==> src/rtl/leo_sprite_pkg.sv <==
// leo_sprite_pkg
//   Shared defaults and helpers for the Leo sprite fetch stage.
//   - DEF_* : default sprite geometry, animation and transparency settings
//   - addr_w: ROM address width for a given frame count and sprite size
//   - cnt_w : counter width that never collapses to zero bits
//   - anim_frame_t: walk-frame index at the default frame count
package leo_sprite_pkg;

    localparam int         DEF_SPR_W      = 16;
    localparam int         DEF_SPR_H      = 32;
    localparam int         DEF_FRAMES     = 3;
    localparam int         DEF_FRAME_DIV  = 6;
    localparam logic [3:0] DEF_TRANSP_IDX = 4'd0;

    function automatic int addr_w(input int frames, input int w, input int h);
        return $clog2(frames * w * h);
    endfunction

    function automatic int cnt_w(input int n);
        return (n > 1) ? $clog2(n) : 1;
    endfunction

    typedef logic [$clog2(DEF_FRAMES)-1:0] anim_frame_t;

endpackage

==> src/rtl/leo_anim_ctrl.sv <==
// leo_anim_ctrl
//   Frame-start detection and per-frame sprite state.
//   Ports:
//     Clk, Reset          : pixel clock, synchronous active-high reset
//     vs                  : VGA vsync (active low); its falling edge is frame start
//     sprite_x/y          : live Leo top-left position
//     facing_left,walking : live Leo facing / walk state
//     lat_x/lat_y         : position latched at frame start
//     lat_facing          : facing latched at frame start
//     frame               : current walk animation frame
import leo_sprite_pkg::*;

module leo_anim_ctrl #(
    parameter int FRAMES    = DEF_FRAMES,
    parameter int FRAME_DIV = DEF_FRAME_DIV,
    parameter int FRM_W     = cnt_w(DEF_FRAMES)
) (
    input  logic             Clk,
    input  logic             Reset,
    input  logic             vs,
    input  logic [9:0]       sprite_x,
    input  logic [9:0]       sprite_y,
    input  logic             facing_left,
    input  logic             walking,
    output logic [9:0]       lat_x,
    output logic [9:0]       lat_y,
    output logic             lat_facing,
    output logic [FRM_W-1:0] frame
);

    localparam int DIV_W = cnt_w(FRAME_DIV);

    logic             vs_q;
    logic             fs;
    logic [DIV_W-1:0] div;

    // vs_q resets high so a vs already low out of reset is not a frame start
    assign fs = vs_q & ~vs;

    always_ff @(posedge Clk) begin
        if (Reset) begin
            vs_q       <= 1'b1;
            lat_x      <= '0;
            lat_y      <= '0;
            lat_facing <= 1'b0;
            frame      <= '0;
            div        <= '0;
        end else begin
            vs_q <= vs;
            if (fs) begin
                lat_x      <= sprite_x;
                lat_y      <= sprite_y;
                lat_facing <= facing_left;
                if (!walking) begin
                    // standing pose; restart the cadence for the next walk
                    div   <= '0;
                    frame <= '0;
                end else if (div == DIV_W'(FRAME_DIV - 1)) begin
                    div   <= '0;
                    frame <= (frame == FRM_W'(FRAMES - 1)) ? '0 : frame + FRM_W'(1);
                end else begin
                    div <= div + DIV_W'(1);
                end
            end
        end
    end

endmodule

==> src/rtl/leo_sprite_fetch.sv <==
// leo_sprite_fetch
//   Per-pixel Leo sprite fetch. Hit-tests the scan position against the
//   frame-latched sprite box, addresses the external synchronous ROM, and
//   returns a palette index with the scan coordinates aligned to it.
//   Fixed latency of 2 cycles, no stalls.
//   Ports:
//     Clk, Reset        : pixel clock, synchronous active-high reset
//     DrawX/DrawY       : scan position, pix_valid marks the visible region
//     vs                : VGA vsync, active low
//     sprite_x/sprite_y : live Leo top-left; facing_left, walking: live state
//     rom_addr / rom_q  : sprite ROM address (registered) / data one cycle later
//     pal_index         : palette index (TRANSP_IDX outside the sprite)
//     pix_opaque        : pixel inside sprite and not transparent
//     DrawX_d/DrawY_d   : scan position aligned with pal_index
import leo_sprite_pkg::*;

module leo_sprite_fetch #(
    parameter int         SPR_W      = DEF_SPR_W,
    parameter int         SPR_H      = DEF_SPR_H,
    parameter int         FRAMES     = DEF_FRAMES,
    parameter int         FRAME_DIV  = DEF_FRAME_DIV,
    parameter logic [3:0] TRANSP_IDX = DEF_TRANSP_IDX,
    parameter int         ADDR_W     = addr_w(FRAMES, SPR_W, SPR_H)
) (
    input  logic              Clk,
    input  logic              Reset,
    input  logic [9:0]        DrawX,
    input  logic [9:0]        DrawY,
    input  logic              pix_valid,
    input  logic              vs,
    input  logic [9:0]        sprite_x,
    input  logic [9:0]        sprite_y,
    input  logic              facing_left,
    input  logic              walking,
    output logic [ADDR_W-1:0] rom_addr,
    input  logic [3:0]        rom_q,
    output logic [3:0]        pal_index,
    output logic              pix_opaque,
    output logic [9:0]        DrawX_d,
    output logic [9:0]        DrawY_d
);

    localparam int FRM_W = cnt_w(FRAMES);

    logic [9:0]        lat_x, lat_y;
    logic              lat_facing;
    logic [FRM_W-1:0]  frame;

    logic [10:0]       dx, dy, col;
    logic              hit;
    logic [ADDR_W-1:0] addr;
    logic [2:1]        vld_pipe;   // hit flag per stage; stage 0 is combinational
    logic [9:0]        x_d1, y_d1;

    leo_anim_ctrl #(
        .FRAMES    (FRAMES),
        .FRAME_DIV (FRAME_DIV),
        .FRM_W     (FRM_W)
    ) u_anim (
        .Clk         (Clk),
        .Reset       (Reset),
        .vs          (vs),
        .sprite_x    (sprite_x),
        .sprite_y    (sprite_y),
        .facing_left (facing_left),
        .walking     (walking),
        .lat_x       (lat_x),
        .lat_y       (lat_y),
        .lat_facing  (lat_facing),
        .frame       (frame)
    );

    // Stage 0: 11-bit differences so a scan position left of / above the
    // sprite shows up as a set sign bit rather than wrapping into range.
    always_comb begin
        dx   = {1'b0, DrawX} - {1'b0, lat_x};
        dy   = {1'b0, DrawY} - {1'b0, lat_y};
        hit  = pix_valid & ~dx[10] & (32'(dx) < SPR_W) & ~dy[10] & (32'(dy) < SPR_H);
        col  = lat_facing ? (11'(SPR_W - 1) - dx) : dx;
        addr = ADDR_W'(frame) * ADDR_W'(SPR_W * SPR_H)
             + ADDR_W'(dy) * ADDR_W'(SPR_W)
             + ADDR_W'(col);
    end

    always_ff @(posedge Clk) begin
        if (Reset) begin
            rom_addr <= '0;
            vld_pipe <= '0;
            x_d1     <= '0;
            y_d1     <= '0;
            DrawX_d  <= '0;
            DrawY_d  <= '0;
        end else begin
            // misses drive address 0 so the ROM port is deterministic
            rom_addr <= hit ? addr : '0;
            vld_pipe <= {vld_pipe[1], hit};
            x_d1     <= DrawX;
            y_d1     <= DrawY;
            DrawX_d  <= x_d1;
            DrawY_d  <= y_d1;
        end
    end

    assign pal_index  = vld_pipe[2] ? rom_q : TRANSP_IDX;
    assign pix_opaque = vld_pipe[2] & (rom_q != TRANSP_IDX);

endmodule

==> config.mk <==
export PLATFORM = ihp-sg13g2
export DESIGN_NAME = leo_sprite_fetch
export DESIGN_NICKNAME = d
export VERILOG_FILES = /design/src/rtl/leo_sprite_pkg.sv /design/src/rtl/leo_anim_ctrl.sv /design/src/rtl/leo_sprite_fetch.sv
export SDC_FILE = /design/constraint.sdc
export NUM_CORES = 1
export LEC_CHECK = 0
export BUFFER_PORTS_ARGS = -buffer_cell sg13g2_buf_4
export CAP_MARGIN = 20
export CORE_ASPECT_RATIO = 0.5
export CORE_MARGIN = 22
export CORE_UTILIZATION = 50
export CTS_CLUSTER_DIAMETER = 200
export CTS_CLUSTER_SIZE = 5
export DETAILED_ROUTE_END_ITERATION = 6
export MAX_ROUTING_LAYER = Metal4
export PLACE_DENSITY_LB_ADDON = 0.08
export SYNTH_ARGS = -nofsm -noshare
export SYNTH_HDL_FRONTEND = slang
export SYNTH_SLANG_ARGS = --single-unit
==> constraint.sdc <==
create_clock -name Clk -period 2.7 [get_ports Clk]
set_input_delay 0.27 -clock Clk [delete_from_list [all_inputs] [get_ports Clk]]
set_output_delay 0.27 -clock Clk [all_outputs]
set_load 0.03 [all_outputs]
==> flow_summary.toml, run 1 <==
[logic_synthesis]
ys_top_cells_by_area = "dfrbpq_1, xnor2_1, nand2_1"
synth_cells = 514
yosysMostFrequentCell = "dfrbpq_1"
yosys_most_used_dff = "dfrbpq_1"
synth_xor_area_share_pct = 8.43
synthSimpleGateAreaFrac_pct = 27.0
synth_compound_area_share_pct = 11.5
yosys.area.top_type = "dfrbpq_1"
synth_cell_types = 34
synth-seq-area-share_pct = 48.4
synthTopCellsByCount = "dfrbpq_1, nand2_1, nor2b_1"
ys_seq_elements = 80
ys_warn_count = 1
avgSynthCellArea_um2 = 15.7
synth_comb_area_leader = "simple AND/OR/NAND/NOR gates"
synth.mux.area_fraction_pct = 0.449
synth_top_area_share_pct = 48.4
synth_area_um2 = 8090

[clocking]
cts_setup_buffers = 0
cts_tree = "done"
cts.sink_count = 80
cts_root_buf = "buf_8"
htreeDepth = 4
cts_buffer_depth = 2
cts_resized = 0
insertion_delay_ps = 300
hold_buffers = 0
cts_buffers = 17
clk_pin_slew_worst_paths_ps = 30

[grt]
grt_max_degree = 17
grt_pass1_wl_mm = 24.1
grt_pass1_vias = 3774
grt-ovfl-total = 0
grt_use_total_pct = 9.87
antenna_found_initial = 0

[routing]
vias = 3599
drc_errors = 0
wl_per_cell_um = 22.4
drt-total-wl_mm = 15.4
viasPerCell = 5.24
ant_nets = 0
detail_route.iter0.violations = 185
dr.pass1.iters = 4

[worst_setup_path]
cp_max_fo = 8
critPathCaptureType = "flop"
crit_type = "flop to flop"
r2r_slack_ps = 400
cp.arrival_ps = 2470
critPathLaunchType = "flop"
crit_required_ps = 2870

[die]
die_h_um = 134
start_util_pct = 51.8
tapCellCount = 0
dieArea_um2 = 30000
fp.dieW_um = 224
coreArea_um2 = 15600
io_pins = 86
rows = 23

[place]
dp_hpwl_mm = 12.6
gp_congestion = 0.614
io_buffers = 85

[power]
power.share.clock_pct = 38.5
swShare_pct = 17.7
vdd_drop_max_uv = 15700
power.total_mw = 3.28
combPwrFrac_pct = 10.5
p_leak_nw = 385
powerDensity_nw_per_um2 = 310
internal_power_mw = 2.70
switchingPower_uw = 581
p_seq_share_pct = 51.0

[sta]
hold_viol = 0
final_max_slew_viol_count = 0
drv_fanout = 1
period_needed_ps = 2300
fin_tns_setup_ps = 0
clock_skew_ps = 9.11
final-setup-viol-count = 0
grt_setup_unrepaired = "no"
timing.hold.ws_ps = 127
fin_crit_sh_pct = 85.3
fmax_mhz = 434
worstMarginPinSlew_ps = 349
slew-limit-headroom_pct = 86.1

[layout]
drive_gt1_share_pct = 16.2
diodes = 0
layout.nets = 739
syn_to_final_growth_pct = 30.5

[worst_hold_path]
hp-class = "input pin to flop"

[run]
max-cap-violations = 0

[status]
failed_checks = "max-fanout violations"
status = "finished, violations left"
## sequential cells by signal, indices dropped and copies added, names as in the netlist
register           flops
rom_addr              11
DrawX_d               10
DrawY_d               10
u_anim.lat_x          10
u_anim.lat_y          10
x_d1                  10
y_d1                  10
u_anim.div             3
u_anim.frame           2
vld_pipe               2
u_anim.lat_facing      1
u_anim.vs_q            1
## critical path, cell delays in order (launching register included)
cell and delay [ps]:
dfrbpq_1 210, nand2b_2 140, a221oi_1 300, nor2_1 250
nor3_1 170, o21ai_1 120, and2_1 110, a21oi_1 170
and4_1 200, nand3b_1 210, buf_1 200, nor2_1 80
## power by group through the flow
stage                     sequential [mW]  clock, mW  combinational, mW
after floorplan                      1.69          0              0.232
after global placement               1.68          0              0.338
after detailed placement             1.68          0              0.342
after CTS                            1.67       1.28              0.345
after global routing                 1.67       1.33              0.383
final                                1.67       1.26              0.345
## logic make-up (layout without fill, tap and decap cells)
family	after synthesis	in the layout
AO/OA/AOI/OAI	94	94
XOR/XNOR	47	47
buffers and inverters	46	140
flip-flops	80	80
multiplexers	2	2
other	1	80
AND/OR/NAND/NOR	244	244
## final cells by class
class | count | area [um^2]
Timing Repair Buffer | 106 | 1390
Tie cell | 80 | 581
Inverter | 17 | 92.5
Clock buffer | 17 | 749
Sequential cell | 80 | 3920
Fill cell | 790 | 5050
Multi-Input combinational cell | 387 | 3830
## placed cells by master, fill, tap and decap left out
master and instances:
nor2b_1 52, nand2b_2 1, buf_4 85, or3_1 2
a21o_1 4, o21ai_1 30, buf_1 21, buf_8 1
a21o_2 1, buf_16 16, dfrbpq_1 80, xnor2_1 36
nor4_1 8, nor2_1 33, a21oi_1 46, nor2b_2 3
or2_1 5, nand3b_1 6, nor3_1 12, a221oi_1 7
and4_1 4, xor2_1 11, tiehi 80, nand2_1 66
nand4_1 6, and3_1 5, nand3_1 9, mux2_1 2
inv_1 17, a22oi_1 4, or4_1 3, and2_1 13
nor4_2 2, a21oi_2 2, nand2b_1 14
## stage by stage
stage | util [%] | instances | setup WS [ps] | cell area (um^2)
6_report | 67.7 | 687 | 397 | 10600
5_1_grt | 67.7 | 687 | 185 | 10600
4_1_cts | 67.7 | 687 | 403 | 10600
3_5_place_dp | 62.9 | 670 | 361 | 9810
3_3_place_gp | 62.9 | 670 | 456 | 9810
2_1_floorplan | - | 593 | 734 | 8660
## path summary, 6_finish.rpt
kind / from / to / depth (start not counted)
worst max-delay path: u_anim.lat_x[1]$_SDFFE_PP0P_ / rom_addr[6]$_SDFF_PP0_ / 11
worst min register to register: y_d1[8]$_SDFF_PP0_ / DrawY_d[8]$_SDFF_PP0_ / 1
worst max register to register: u_anim.lat_x[1]$_SDFFE_PP0P_ / rom_addr[6]$_SDFF_PP0_ / 11
worst min-delay path: Reset / x_d1[9]$_SDFF_PP0_ / 2
## routing by layer
metal / up-vias / part of all wire, % / track usage [%] / wire [um]
Metal2: 1504 / 55 / 17.6 / 8410
Metal3: 54 / 44 / 11.4 / 6690
Metal4: 0 / 1.7 / 0.0757 / 264
Metal5: - / 0 / - / 0
Metal1: 2041 / - / - / -
(Power assumes the default switching activity.)
==> run 2, diff against run 1 <==
clock period = 2.6 ns   (was 2.7 ns; I/O delays follow)
==> run 2 against run 1 <==
  * The flow still finishes with violations (max-fanout violations)
  * Non-clock buffer count did not move
  * Sequential share of layout area unchanged
  * Global-route usage shrank 0.24 points
  * Worst setup slack got worse by 160 ps
  * Design area unchanged
  * Total power rose by 3.6%
  * Flip-flop and latch count unchanged
==> flow_summary.toml, run 2 (synthesized netlist as in run 1, its figures left out) <==
[layout]
layout.nets = 739
largest_register_ffs = 11
n_fill_cell = 788
drive_gt1_share_pct = 16.2
final_cell_mix = "buf_4, dfrbpq_1, tiehi"
diodes = 0
layout_commonest_cell = "buf_4"
syn_to_final_growth_pct = 30.5
largest-register = "rom_addr"

[sta]
clock_skew_ps = 10.7
fin_tns_setup_ps = 0
fin_crit_sh_pct = 90.7
slew-limit-headroom_pct = 86.9
timing.hold.ws_ps = 126
drv_fanout = 1
worstMarginPinSlew_ps = 328
final_max_slew_viol_count = 0
grt_setup_unrepaired = "no"
worst_slack_ps = 241
hold_viol = 0
fmax_mhz = 424
final-setup-viol-count = 0
period_needed_ps = 2360

[grt]
grt_max_degree = 17
busiest_layer = "Metal2"
gr-usage-metal4_pct = 0
grt_pass1_wl_mm = 23.6
antenna_found_initial = 0
grt_use_total_pct = 9.64
gr-usage-metal2_pct = 17.3
grt-ovfl-total = 0
use_metal3_pct = 11.1
grt_pass1_vias = 3724

[die]
tapCellCount = 0
dieArea_um2 = 30000
rows = 23
io_pins = 86
die_h_um = 134
start_util_pct = 51.8
coreArea_um2 = 15600
fp.dieW_um = 224

[status]
status = "finished, violations left"
failed_checks = "max-fanout violations"

[worst_hold_path]
hp-class = "input pin to flop"

[routing]
drt-total-wl_mm = 15.4
routed-wl-metal4_um = 147
drc_errors = 0
vias = 3639
dr.pass1.iters = 4
wl_metal3_mm = 6.64
detail_route.wirelength.metal2_mm = 8.58
detail_route.iter0.violations = 203
viasPerCell = 5.30
ant_nets = 0
wl_per_cell_um = 22.4

[clocking]
cts_resized = 0
cts_buffer_depth = 2
cts.sink_count = 80
insertion_delay_ps = 300
hold_buffers = 0
cts_setup_buffers = 0
cts_buffers = 17
clk_pin_slew_worst_paths_ps = 30
htreeDepth = 4
cts_root_buf = "buf_8"
cts_tree = "done"

[worst_setup_path]
critPathCaptureType = "flop"
cp.arrival_ps = 2520
crit_type = "flop to flop"
critPathLaunchType = "flop"
cp_max_fo = 8
crit_required_ps = 2760

[place]
io_buffers = 85
dp_hpwl_mm = 12.5
place_ws_ps = 202
gp_congestion = 0.614

[power]
powerDensity_nw_per_um2 = 322
p_leak_nw = 384
vdd_drop_max_uv = 8290

[run]
max-cap-violations = 0
run 2: cell counts in the layout (fill, tap and decap cells not counted):
No cell type changed its count.
run 2: per-layer routing:
metal   share of wire [%]  vias to the layer above
Metal1                  -                     2047
Metal2                 56                     1552
Metal4               0.96                        0
Metal5                  0                        -
Metal3                 43                       40
run 2: path summary, 6_finish.rpt:
| check | from | endpoint | cells after the start | slack [ps] |
|---|---|---|---|---|
| worst max-delay path | u_anim.lat_x[1]$_SDFFE_PP0P_ | rom_addr[3]$_SDFF_PP0_ | 11 | 240 |
| worst min-delay path | DrawY[8] | y_d1[8]$_SDFF_PP0_ | 2 | 130 |
| worst max register to register | u_anim.lat_x[1]$_SDFFE_PP0P_ | rom_addr[3]$_SDFF_PP0_ | 11 | 240 |
| worst min register to register | x_d1[4]$_SDFF_PP0_ | DrawX_d[4]$_SDFF_PP0_ | 1 | 250 |
run 2: stage by stage:
step                      instances  instance area (um^2)  utilization [%]  power, mW
after floorplan                 593                  8660                -       1.99
after global placement          670                  9810             62.9       2.10
after detailed placement        670                  9810             62.9       2.10
after CTS                       687                 10600             67.7       3.42
after global routing            687                 10600             67.7       3.51
final                           687                 10600             67.7       3.40
run 2: worst max-delay path: stages, from the launching register on:
cell      delay [ps]
dfrbpq_1         210
nand2b_2         140
a221oi_1         310
nor2_1           240
nor3_1           180
o21ai_1          130
and2_1           120
a21oi_1          190
and4_1           190
nand3b_1         240
buf_1            200
nor2_1            90
run 2: cell type report:
class | instances | area [um^2] | share of cell area, %
inverter | 17 | 92.5 | 0.876
timing repair buffer | 106 | 1390 | 13.1
clock buffer | 17 | 749 | 7.10
tie | 80 | 581 | 5.50
multi-input combinational | 387 | 3830 | 36.3
sequential | 80 | 3920 | 37.1
run 2: power breakdown:
part	internal, mW	switching (mW)	total (mW)
logic	0.164	0.196	0.360
registers	1.72	0.0182	1.74
clock network	0.919	0.382	1.30
==> run 3, diff against run 2 <==
ABC_AREA = 1   (was unset)
==> run 3 against run 2 <==
  * The run still ends with max-fanout violations unresolved
  * Worst hold slack lost 1.6 ps
  * Clock power hardly changed
  * Synthesized cell count fell by 8.0%
  * Fmax rose by 17%
  * Area after synthesis down 9.6%
  * Register-to-register slack improved by 340 ps
  * Sequential power is essentially flat
  * Utilization up 2.0 points
  * Global-route usage hardly changed
  * Critical path type unchanged
  * Largest power group unchanged
==> flow_summary.toml, run 3 <==
[clocking]
cts_setup_buffers = 0
cts_resized = 0
htreeDepth = 4
cts_root_buf = "buf_8"
cts_buffers = 17
clk_pin_slew_worst_paths_ps = 30
cts_tree = "done"
hold_buffers = 0
cts_buffer_depth = 2
cts.sink_count = 80
insertion_delay_ps = 300

[die]
coreArea_um2 = 14200
fp.dieW_um = 215
dieArea_um2 = 27900
rows = 22
start_util_pct = 51.5
die_h_um = 130
io_pins = 86
tapCellCount = 0

[logic_synthesis]
synth_cell_types = 27
synth_top_area_share_pct = 53.6
yosysMostFrequentCell = "dfrbpq_1"
synth_area_um2 = 7320
synth_cells = 473
synthTopCellsByCount = "dfrbpq_1, inv_1, nand2_1"
ys_warn_count = 1
yosys_most_used_dff = "dfrbpq_1"
yosys.area.top_type = "dfrbpq_1"
synth-seq-area-share_pct = 53.6
ys_top_cells_by_area = "dfrbpq_1, nand2_1, xnor2_1"
avgSynthCellArea_um2 = 15.5
ys_seq_elements = 80

[routing]
drc_errors = 0
vias = 3159
routed-wl-metal4_um = 173
viasPerCell = 4.80
wl_metal3_mm = 5.92
ant_nets = 0
detail_route.iter0.violations = 110
drt-total-wl_mm = 13.4
wl_per_cell_um = 20.4
dr.pass1.iters = 4
detail_route.wirelength.metal2_mm = 7.33

[layout]
final_cell_mix = "buf_4, dfrbpq_1, tiehi"
layout_commonest_cell = "buf_4"
drive_gt1_share_pct = 21.6
multiInputGateArea_um2 = 2910
layout.nets = 710
diodes = 0
largest_register_ffs = 11
syn_to_final_growth_pct = 35.2
largest-register = "rom_addr"
n_fill_cell = 683
final_core_utilization_pct = 69.6
seq_area_um2 = 3920

[sta]
grt_setup_unrepaired = "no"
hold_viol = 0
fmax_mhz = 495
fin_crit_sh_pct = 77.7
worstMarginPinSlew_ps = 221
slew-limit-headroom_pct = 91.2
period_needed_ps = 2020
drv_fanout = 1
worst_slack_ps = 580
clock_skew_ps = 4.82
fin_tns_setup_ps = 0
final_max_slew_viol_count = 0
final-setup-viol-count = 0

[place]
place_ws_ps = 428
dp_hpwl_mm = 11.2
io_buffers = 85
gp_congestion = 0.622

[worst_setup_path]
critPathCaptureType = "flop"
r2r_slack_ps = 580
critPathLaunchType = "flop"
path_buf_inv = 1
crit_required_ps = 2770
slowest_delay_ps = 200
crit_type = "flop to flop"
crit_slowest_cell = "dfrbpq_1"
cp.arrival_ps = 2190
cp_max_fo = 3
cp_top_family = "simple AND/OR/NAND/NOR gates"
crit_chain = "inv_4, nor2_2, o21ai_1, nand2_1, nand2_2, nand2_2, nand3_1, nand3_1, nand3_1, nand3_1, nand3_1, nand2_2, nand2_1, nand2_2, nand2_1, nand3_1, nand2_2, nand2_1, nand2_2, nor2_2, nand2b_1, a21oi_2"

[power]
swShare_pct = 18.7
p_leak_nw = 343
vdd_drop_max_uv = 4750
power.share.clock_pct = 37.5
combPwrFrac_pct = 12.6
switchingPower_uw = 652
internal_power_mw = 2.83
p_seq_share_pct = 49.9
powerDensity_nw_per_um2 = 352

[grt]
grt-ovfl-total = 0
grt_use_total_pct = 9.67
grt_pass1_wl_mm = 21.1
gr-usage-metal4_pct = 0
antenna_found_initial = 0
busiest_layer = "Metal2"
use_metal3_pct = 11.1
grt_max_degree = 17
gr-usage-metal2_pct = 17.5
grt_pass1_vias = 3353

[status]
status = "finished, violations left"
failed_checks = "max-fanout violations"

[worst_hold_path]
hp-class = "input pin to flop"

[run]
max-cap-violations = 0
## run 3: worst paths after layout
kind,from,endpoint,cells after the start
worst max-delay path,u_anim.lat_x[0]$_SDFFE_PP0P_,rom_addr[9]$_SDFF_PP0_,22
worst min-delay path,DrawX[2],x_d1[2]$_SDFF_PP0_,2
worst max register to register,u_anim.lat_x[0]$_SDFFE_PP0P_,rom_addr[9]$_SDFF_PP0_,22
worst min register to register,x_d1[5]$_SDFF_PP0_,DrawX_d[5]$_SDFF_PP0_,1
## run 3: kinds of logic (layout without fill, tap and decap cells)
group | count (synthesis) | count (layout) | share of synthesized area (%)
AO/OA/AOI/OAI | 72 | 72 | 9.42
XOR/XNOR | 30 | 30 | 5.95
buffers and inverters | 81 | 187 | 6.55
flip-flops | 80 | 80 | 53.6
other | 1 | 80 | 0.0992
AND/OR/NAND/NOR | 209 | 209 | 24.4
## run 3: power by group through the flow
stage / combinational (mW) / sequential [mW] / clock (mW)
6_report: 0.439 / 1.74 / 1.31
3_3_place_gp: 0.423 / 1.75 / 0
4_1_cts: 0.438 / 1.74 / 1.33
2_1_floorplan: 0.308 / 1.76 / 0
5_1_grt: 0.490 / 1.74 / 1.38
3_5_place_dp: 0.435 / 1.75 / 0
## run 3: cell type report
class	count	share of cell area, %
repair buffers	102	13.7
tie cells	80	5.87
inverters	68	3.81
flip-flops and latches	80	39.6
clock buffers	17	7.57
multi-input cells	311	29.4
## run 3: worst reg2reg max path, stage by stage (launching register included)
cell and delay (ps):
dfrbpq_1 200, inv_4 30, nor2_2 30, o21ai_1 140, nand2_1 100, nand2_2 60, nand2_2 60, nand3_1 60
nand3_1 110, nand3_1 70, nand3_1 130, nand3_1 110, nand2_2 70, nand2_1 50, nand2_2 70, nand2_1 50
nand3_1 120, nand2_2 70, nand2_1 60, nand2_2 50, nor2_2 40, nand2b_1 100, a21oi_2 70
## run 3: per-stage QoR
step                      hold slack (ps)  cells  area [um^2]  total power, mW
after floorplan                       246    552         7890             2.07
after global placement                248    641         9150             2.17
after detailed placement              248    641         9150             2.19
after CTS                             102    658         9900             3.51
after global routing                 94.0    658         9900             3.61
final                                 124    658         9900             3.48
## run 3: layer usage
layer,share of wire (%),up-vias
Metal1,-,1834
Metal2,55,1284
Metal3,44,41
Metal4,1.3,0
Metal5,0,-
